===== src/rtl/queue_perf_monitor.sv =====
// Queue performance monitor: per-channel saturating event counters, a
// shadow occupancy model with sticky flag-mismatch detection, and a
// registered counter read port.
//
// Ports:
//   clk, rst              clock, asynchronous active-low reset
//   q_flush/q_enq/q_deq   per-channel queue activity strobes
//   q_full/q_empty        per-channel flags reported by the queue
//   cmd_start/stop/clear  run control (clear > stop > start)
//   rd_req/rd_ch/rd_sel   counter read request, channel, select
//   rd_valid/rd_data      read result, one cycle after rd_req
//   mismatch              sticky shadow-vs-flag disagreement
//   state                 0 IDLE, 1 RUN, 2 HALT
module queue_perf_monitor #(
    parameter int NUM_CH = 4,
    parameter int DEPTH  = 16,
    parameter int CNT_W  = 32,
    localparam int CH_W  = (NUM_CH > 1) ? $clog2(NUM_CH) : 1,
    localparam int OCC_W = $clog2(DEPTH + 1)
) (
    input  logic              clk,
    input  logic              rst,
    input  logic [NUM_CH-1:0] q_flush,
    input  logic [NUM_CH-1:0] q_enq,
    input  logic [NUM_CH-1:0] q_deq,
    input  logic [NUM_CH-1:0] q_full,
    input  logic [NUM_CH-1:0] q_empty,
    input  logic              cmd_start,
    input  logic              cmd_stop,
    input  logic              cmd_clear,
    input  logic              rd_req,
    input  logic [CH_W-1:0]   rd_ch,
    input  logic [2:0]        rd_sel,
    output logic              rd_valid,
    output logic [CNT_W-1:0]  rd_data,
    output logic [NUM_CH-1:0] mismatch,
    output logic [1:0]        state
);

    localparam int N_EV     = 7;
    localparam int EV_ENQ   = 0;
    localparam int EV_DEQ   = 1;
    localparam int EV_FULL  = 2;
    localparam int EV_EMPTY = 3;
    localparam int EV_OVF   = 4;
    localparam int EV_UNF   = 5;
    localparam int EV_FLUSH = 6;

    localparam logic [OCC_W-1:0] OCC_MAX = OCC_W'(DEPTH);

    typedef enum logic [1:0] {
        IDLE = 2'd0,
        RUN  = 2'd1,
        HALT = 2'd2
    } state_t;

    state_t            st;
    logic [CNT_W-1:0]  cnt     [NUM_CH][N_EV];
    logic [OCC_W-1:0]  occ     [NUM_CH];
    logic [OCC_W-1:0]  occ_nxt [NUM_CH];
    logic [OCC_W-1:0]  max_occ [NUM_CH];
    logic [N_EV-1:0]   ev      [NUM_CH];
    logic [NUM_CH-1:0] enq_ok;
    logic [NUM_CH-1:0] deq_ok;
    logic [NUM_CH-1:0] mis_ev;
    logic [CNT_W-1:0]  rd_mux;

    assign state = st;

    function automatic logic [CNT_W-1:0] sat_inc(input logic [CNT_W-1:0] v);
        return (&v) ? v : v + CNT_W'(1);
    endfunction

    // A flush cycle discards that cycle's enq/deq entirely.
    always_comb begin
        enq_ok = '0;
        deq_ok = '0;
        mis_ev = '0;
        for (int c = 0; c < NUM_CH; c++) begin
            enq_ok[c] = q_enq[c] & ~q_full[c] & ~q_flush[c];
            deq_ok[c] = q_deq[c] & ~q_empty[c] & ~q_flush[c];

            ev[c]           = '0;
            ev[c][EV_ENQ]   = enq_ok[c];
            ev[c][EV_DEQ]   = deq_ok[c];
            ev[c][EV_FULL]  = q_full[c];
            ev[c][EV_EMPTY] = q_empty[c];
            ev[c][EV_OVF]   = q_enq[c] & q_full[c] & ~q_flush[c];
            ev[c][EV_UNF]   = q_deq[c] & q_empty[c] & ~q_flush[c];
            ev[c][EV_FLUSH] = q_flush[c];

            // Bounds clamp keeps the shadow in range even when the
            // queue's flags lie; mismatch reports that case.
            occ_nxt[c] = occ[c];
            if (q_flush[c]) begin
                occ_nxt[c] = '0;
            end else if (enq_ok[c] && !deq_ok[c] && occ[c] != OCC_MAX) begin
                occ_nxt[c] = occ[c] + OCC_W'(1);
            end else if (deq_ok[c] && !enq_ok[c] && occ[c] != '0) begin
                occ_nxt[c] = occ[c] - OCC_W'(1);
            end

            mis_ev[c] = ~q_flush[c] &
                        (((occ[c] == '0) ^ q_empty[c]) |
                         ((occ[c] == OCC_MAX) ^ q_full[c]));
        end
    end

    // Channel codes with no matching channel fall through to zero.
    always_comb begin
        rd_mux = '0;
        for (int c = 0; c < NUM_CH; c++) begin
            if (rd_ch == CH_W'(c)) begin
                if (rd_sel == 3'd7) begin
                    rd_mux = CNT_W'(max_occ[c]);
                end else begin
                    rd_mux = cnt[c][rd_sel];
                end
            end
        end
    end

    always_ff @(posedge clk or negedge rst) begin
        if (!rst) begin
            st       <= IDLE;
            rd_valid <= 1'b0;
            rd_data  <= '0;
            mismatch <= '0;
            for (int c = 0; c < NUM_CH; c++) begin
                occ[c]     <= '0;
                max_occ[c] <= '0;
                for (int k = 0; k < N_EV; k++) begin
                    cnt[c][k] <= '0;
                end
            end
        end else begin
            rd_valid <= rd_req;
            if (rd_req) begin
                rd_data <= rd_mux;
            end

            if (cmd_clear) begin
                st       <= IDLE;
                mismatch <= '0;
                for (int c = 0; c < NUM_CH; c++) begin
                    occ[c]     <= '0;
                    max_occ[c] <= '0;
                    for (int k = 0; k < N_EV; k++) begin
                        cnt[c][k] <= '0;
                    end
                end
            end else begin
                if (cmd_stop) begin
                    if (st == RUN) begin
                        st <= HALT;
                    end
                end else if (cmd_start && st != RUN) begin
                    st <= RUN;
                end

                for (int c = 0; c < NUM_CH; c++) begin
                    occ[c] <= occ_nxt[c];
                    if (mis_ev[c]) begin
                        mismatch[c] <= 1'b1;
                    end
                    if (st == RUN) begin
                        for (int k = 0; k < N_EV; k++) begin
                            if (ev[c][k]) begin
                                cnt[c][k] <= sat_inc(cnt[c][k]);
                            end
                        end
                        if (occ_nxt[c] > max_occ[c]) begin
                            max_occ[c] <= occ_nxt[c];
                        end
                    end
                end
            end
        end
    end

endmodule


===== config.mk =====
export PLATFORM = ihp-sg13g2
export DESIGN_NAME = queue_perf_monitor
export DESIGN_NICKNAME = d
export VERILOG_FILES = /design/src/rtl/queue_perf_monitor.sv
export SDC_FILE = /design/constraint.sdc
export NUM_CORES = 2
export LEC_CHECK = 0
export ABC_AREA = 1
export BUFFER_PORTS_ARGS = -buffer_cell sg13g2_buf_4
export CORE_MARGIN = 20
export CORE_UTILIZATION = 40
export DETAILED_ROUTE_END_ITERATION = 7
export HOLD_SLACK_MARGIN = 0.03
export SLEW_MARGIN = 30
export SYNTH_ARGS = -nofsm -noshare
export SYNTH_HDL_FRONTEND = slang
export SYNTH_SLANG_ARGS = --single-unit

===== constraint.sdc =====
create_clock -name clk -period 1.88 [get_ports clk]
set_input_delay 0.188 -clock clk [delete_from_list [all_inputs] [get_ports clk]]
set_output_delay 0.188 -clock clk [all_outputs]
set_load 0.01 [all_outputs]

==> Word level (Yosys, flattened, before mapping) <==
Cells that the tools add are included.
W data, S select, Z words.
{ "op_classes": {"addsub": 36, "n_lt_le_gt_ge": 5, "eq_ne": 43, "muxes": 112, "bitwise": 61, "reduce_logical": 133} }
{ "ops": {"columns": ["operator", "count"], "rows": [
  ["$mux W32", 72],
  ["$add A32 B1 Y32 const B", 28],
  ["$mux W224", 4],
  ["$mux W896", 1],
  ["$reduce_and A32 Y1", 28],
  ["$bmux W32 S3", 4],
  ["$mux W5", 20],
  ["$reduce_and A3 Y1", 28],
  ["$reduce_bool A2 Y1", 37],
  ["$ne A2 B2 Y1 const B", 28],
  ["$mux W20", 2],
  ["$and A1 B1 Y1", 36],
  ["$add A5 B1 Y5 const B", 4],
  ["$eq A5 B5 Y1 const B", 4],
  ["$gt A5 B5 Y1", 4],
  ["$logic_not A5 Y1", 4],
  ["$ne A5 B5 Y1 const B", 4],
  ["$reduce_bool A5 Y1", 4],
  ["$sub A5 B1 Y5 const B", 4],
  ["$logic_and A1 B1 Y1", 17],
  ["$not A1 Y1", 12],
  ["$reduce_and A2 Y1", 5],
  ["$logic_not A1 Y1", 8],
  ["$mux W2", 4],
  ["13 further kinds", 28]
]} }
{ "word_totals": {"reg_bits": 975, "inputBits": 31, "elab_cells": 433} }

==> Logic depth before layout (Yosys ltp) <==
{ "logic_depth": {"depth_word": 13, "ltp_mapped": 23} }

==> Worst setup path after synthesis <==
No wires, ideal clock.
{ "synth_path": {"path_type": "register to register", "startpoint": "reg cnt[832] in the netlist's numbering", "endpoint": "reg cnt[846] in the netlist's numbering", "setup_ps": 120, "t_arrival_ps": 1878, "setup_slack_ps": -118, "path_stages_with_launch": 23, "period_less_slack_ps": 1998, "path_cell_list": "dfrbpq_1 nand2_2 nor2_2 nand3_1 nor2_2 nand2_2 nor3_2 nand3_1 buf_2 nor3_2 nand2b_2 buf_4 nor3_2 nand2b_2 nor2_2 nand3_1 buf_4 nand2_2 buf_8 buf_16 nor2b_2 nand2b_1 nor2_2"} }
{ "synth_via": {"elab_chain_len": 5, "word_cells_on_any_way": 8, "cone_classes": "add/sub (1); eq/ne (1); mux (4); reduce/logical (2)"} }
{ "synth_lines": {"columns": ["element", "line_no", "source"], "rows": [
  ["start: declaration", "58", "logic [CNT_W-1:0] cnt [NUM_CH][N_EV];"],
  ["start signal: indexed assignment", "169", "cnt[c][k] <= sat_inc(cnt[c][k]);"],
  ["$add A32 B1 Y32", "71", "return (&v) ? v : v + CNT_W'(1);"],
  ["$mux W32", "71", null],
  ["$mux W32", "168", "if (ev[c][k]) begin"],
  ["$mux W224", "166", "if (st == RUN) begin"],
  ["$mux W896", "142", "if (cmd_clear) begin"]
]} }
Parallel ways exist; a longest one is shown, timed or not. The select of a mux whose other input is x is not followed.
A chain may end at the register's enable or synchronous reset.

==> Worst setup path in the final report <==
{ "layout_path": {"startpoint": "reg cnt[673] in the netlist's numbering", "endpoint": "reg cnt[682] in the netlist's numbering"} }
The elaborated chain is that of the path after synthesis.

==> results.py <==
metrics = {
    "outcome": {
        "status": "finished with violations",
        "violations": "max-fanout violations, negative setup slack",
    },
    "clock_network": {
        "cts_tree": "done",
        "cts_buffers": 171,
        "ctsRootBufferMaster": "buf_16",
        "h-tree-depth": 5,
        "clock_sinks": 975,
        "clk_latency_ps": 430,
        "clkTransAtPathRegs_ps": 30,
        "cts_max_path_buffers": 4,
    },
    "routing": {
        "drt-total-wl_mm": 316.5,
        "vias": 68060,
        "dr.pass1.iters": 5,
        "vias_per_cell": 6.293,
        "ant_nets": 0,
        "drc": 0,
        "post_drt_wl_per_cell_um": 29.27,
        "drtIter0Drc": 5056,
    },
    "cells_and_area": {
        "drive_gt1_share_pct": 18.82,
        "area_growth_pct": 28.40,
        "final_cell_mix": "1869 x buf_1, 1120 x nand2_1, 1055 x inv_1",
        "finalNetCount": 10840,
        "fin_area_mm2": 0.1447,
        "final_common_cell": "buf_1",
    },
    "grt": {
        "antenna_found_initial": 0,
        "overflow": 0,
        "grt_pass1_vias": 63440,
        "grt_max_degree": 17,
        "grt.total_usage_pct": 11.79,
        "grt_pass1_wl_mm": 456.1,
    },
    "placed_design": {
        "dpl.hpwl_mm": 245.0,
        "preCtsSetupSlack_ps": -351.3,
        "gp_congestion": 0.5602,
        "numPortBuffers": 69,
        "placed_cell_area_mm2": 0.1251,
    },
    "yosys": {
        "synth_comb_area_leader": "simple AND/OR/NAND/NOR gates",
        "yosys.cell_types.count": 36,
        "synth_compound_area_share_pct": 15.22,
        "yosysWarnings": 1,
        "synth.area.mux_share_pct": 0.01610,
        "synthTopCellsByArea": "dfrbpq_1 42%, nand2_1 8.6%, a21oi_1 8.0%",
        "synthSimpleGateAreaFrac_pct": 30.25,
        "synth_top_area_share_pct": 42.39,
        "ys_seq_area_share_pct": 42.39,
        "synthXorXnorAreaFrac_pct": 0.3092,
        "synth_top_area_cell": "dfrbpq_1",
        "syn_avg_cell_area_um2": 12.81,
        "syn_area_mm2": 0.1127,
        "ys_ff_latch": 975,
        "synth_fp_nets": 8824,
        "postSynthCellCount": 8793,
    },
    "power": {
        "power_leakage_uw": 9.274,
        "p_per_area_mw_per_mm2": 365.0,
        "vdd_ir_drop_max_v": 0.02162,
    },
    "sta": {
        "rsz0062_at_grt": "true",
        "fin_crit_ps": 2320,
        "setup_viol": 874,
        "hold_viol": 0,
        "skew_ps": 17.99,
        "finalCritPeriodShare_pct": 123.4,
        "maxSlewHeadroom_pct": 80.16,
        "max_freq_mhz": 431.0,
        "drv_fanout": 1,
        "fin_ws_ps": -440.1,
        "tightest_slew_ps": 497.6,
        "slew_viol_final": 0,
    },
    "die": {
        "dieWidth_um": 570.7,
        "io_pins": 70,
        "die-area_mm2": 0.3257,
        "num_rows": 139,
        "coreArea_mm2": 0.2787,
        "die_h_um": 570.7,
        "tapCellCount": 0,
        "start_util_pct": 40.43,
    },
    "critical_path": {
        "start_kind": "flip-flop",
        "endpoint_kind": "flip-flop",
        "cp_max_fo": 3,
        "reg2regPathDepth": 26,
        "arrival_ps": 2610,
        "critPathRequiredTime_ps": 2170,
        "path_class": "flip-flop to flip-flop",
    },
    "flow_run": {
        "drv_cap": 0,
    },
    "min_path": {
        "min_path_type": "input pin to async pin",
    },
}
==> cell usage after synthesis, drive strengths merged <==
cell type / instances
a22oi: 55
inv: 1087
buf: 810
xor2: 1
dfrbpq: 975
and2: 35
a221oi: 1
nor4: 46
mux2: 1
nand2b: 112
a21oi: 997
nor2: 1073
nand2: 1401
or2: 5
nand3: 531
xnor2: 23
nand3b: 76
nand4: 225
and3: 5
nor3: 358
nor2b: 167
a21o: 41
o21ai: 768
==> where the power goes <==
part           internal (µW)  switching (µW)  total (µW)
Sequential             28300            72.0       28300
Combinational           1480            2320        3810
Clock                  13700            6950       20700
==> cell type report <==
cell class / instances / area (µm²)
flip-flops and latches: 975 / 47830
multi-input cells: 5921 / 55060
fillers: 15830 / 134000
clock buffers: 177 / 8029
clock inverters: 1 / 5.443
repair buffers: 2652 / 27650
diodes: 1 / 5.443
inverters: 1087 / 6091
==> final timing paths <==
kind | startpoint | to | slack, ps
setup / recovery | cnt[673]$_DFFE_PN0P_ | cnt[682]$_DFFE_PN0P_ | -440
hold reg to reg | max_occ[2]$_DFFE_PN0P_ | max_occ[2]$_DFFE_PN0P_ | 290
max in group asynchronous | rst | cnt[377]$_DFFE_PN0P_ | 1020
hold / removal | rst | cnt[600]$_DFFE_PN0P_ | 160
setup reg to reg | cnt[673]$_DFFE_PN0P_ | cnt[682]$_DFFE_PN0P_ | -440
min in group clk | cmd_clear | occ[19]$_DFF_PN0_ | 160
==> what timing repair did <==
item / 4_1_cts / 5_1_grt
gates resized for setup: 285 / 899
hold endpoints to repair: 24 / 0
endpoints found under the setup margin: 884 / 915
setup buffers: 376 / 292
pin swaps: 144 / 425
hold buffers: 13 / 0
==> state kept, by name, summed over array words and instances, names as in the netlist <==
name,flops
rd_valid,1
max_occ,20
cnt,896
state,2
rd_data,32
mismatch,4
occ,20
==> layer usage <==
layer | GRT usage [%] | wire (µm)
Metal5 | 0.2560 | 2337
Metal4 | 1.642 | 30450
Metal3 | 18.43 | 133500
Metal2 | 27.81 | 150200
==> worst max-delay path, stage by stage, from the launching register on <==
cell and delay, ps:
dfrbpq_2 190, nand2_2 60, nor2_2 90, nand3_1 120, nor2b_2 80, buf_2 100, nand4_1 170, inv_1 80
buf_1 80, buf_1 70, buf_1 60, buf_1 60, buf_1 70, buf_1 70, buf_1 70, buf_1 60
buf_1 60, buf_1 70, buf_1 70, buf_1 60, buf_1 60, buf_1 70, buf_1 80, nand2_2 50
nor2_2 70, nor2_1 50, nor3_1 90
==> stage by stage <==
stage	hold slack (ps)	total power (µW)	setup TNS (ps)	std cells	utilization, %
after floorplan	220.2	29990	-4452	8793	-
after global placement	283.0	31880	-114710	10050	44.89
after detailed placement	283.9	31920	-140520	10060	44.90
after CTS	30.78	52470	-118650	10610	49.43
after global routing	57.81	53880	-299090	10810	51.91
final	164.9	52810	-146660	10810	51.91
==> kinds of logic (layout without fill, tap and decap cells) <==
logic type | count (synthesis) | count (layout)
flops | 975 | 975
compound gates | 1862 | 1862
xor+xnor | 24 | 24
mux | 1 | 1
simple gates | 4034 | 4034
buf+inv | 1897 | 3917
other cells | 0 | 1
(Power assumes the default switching activity.)
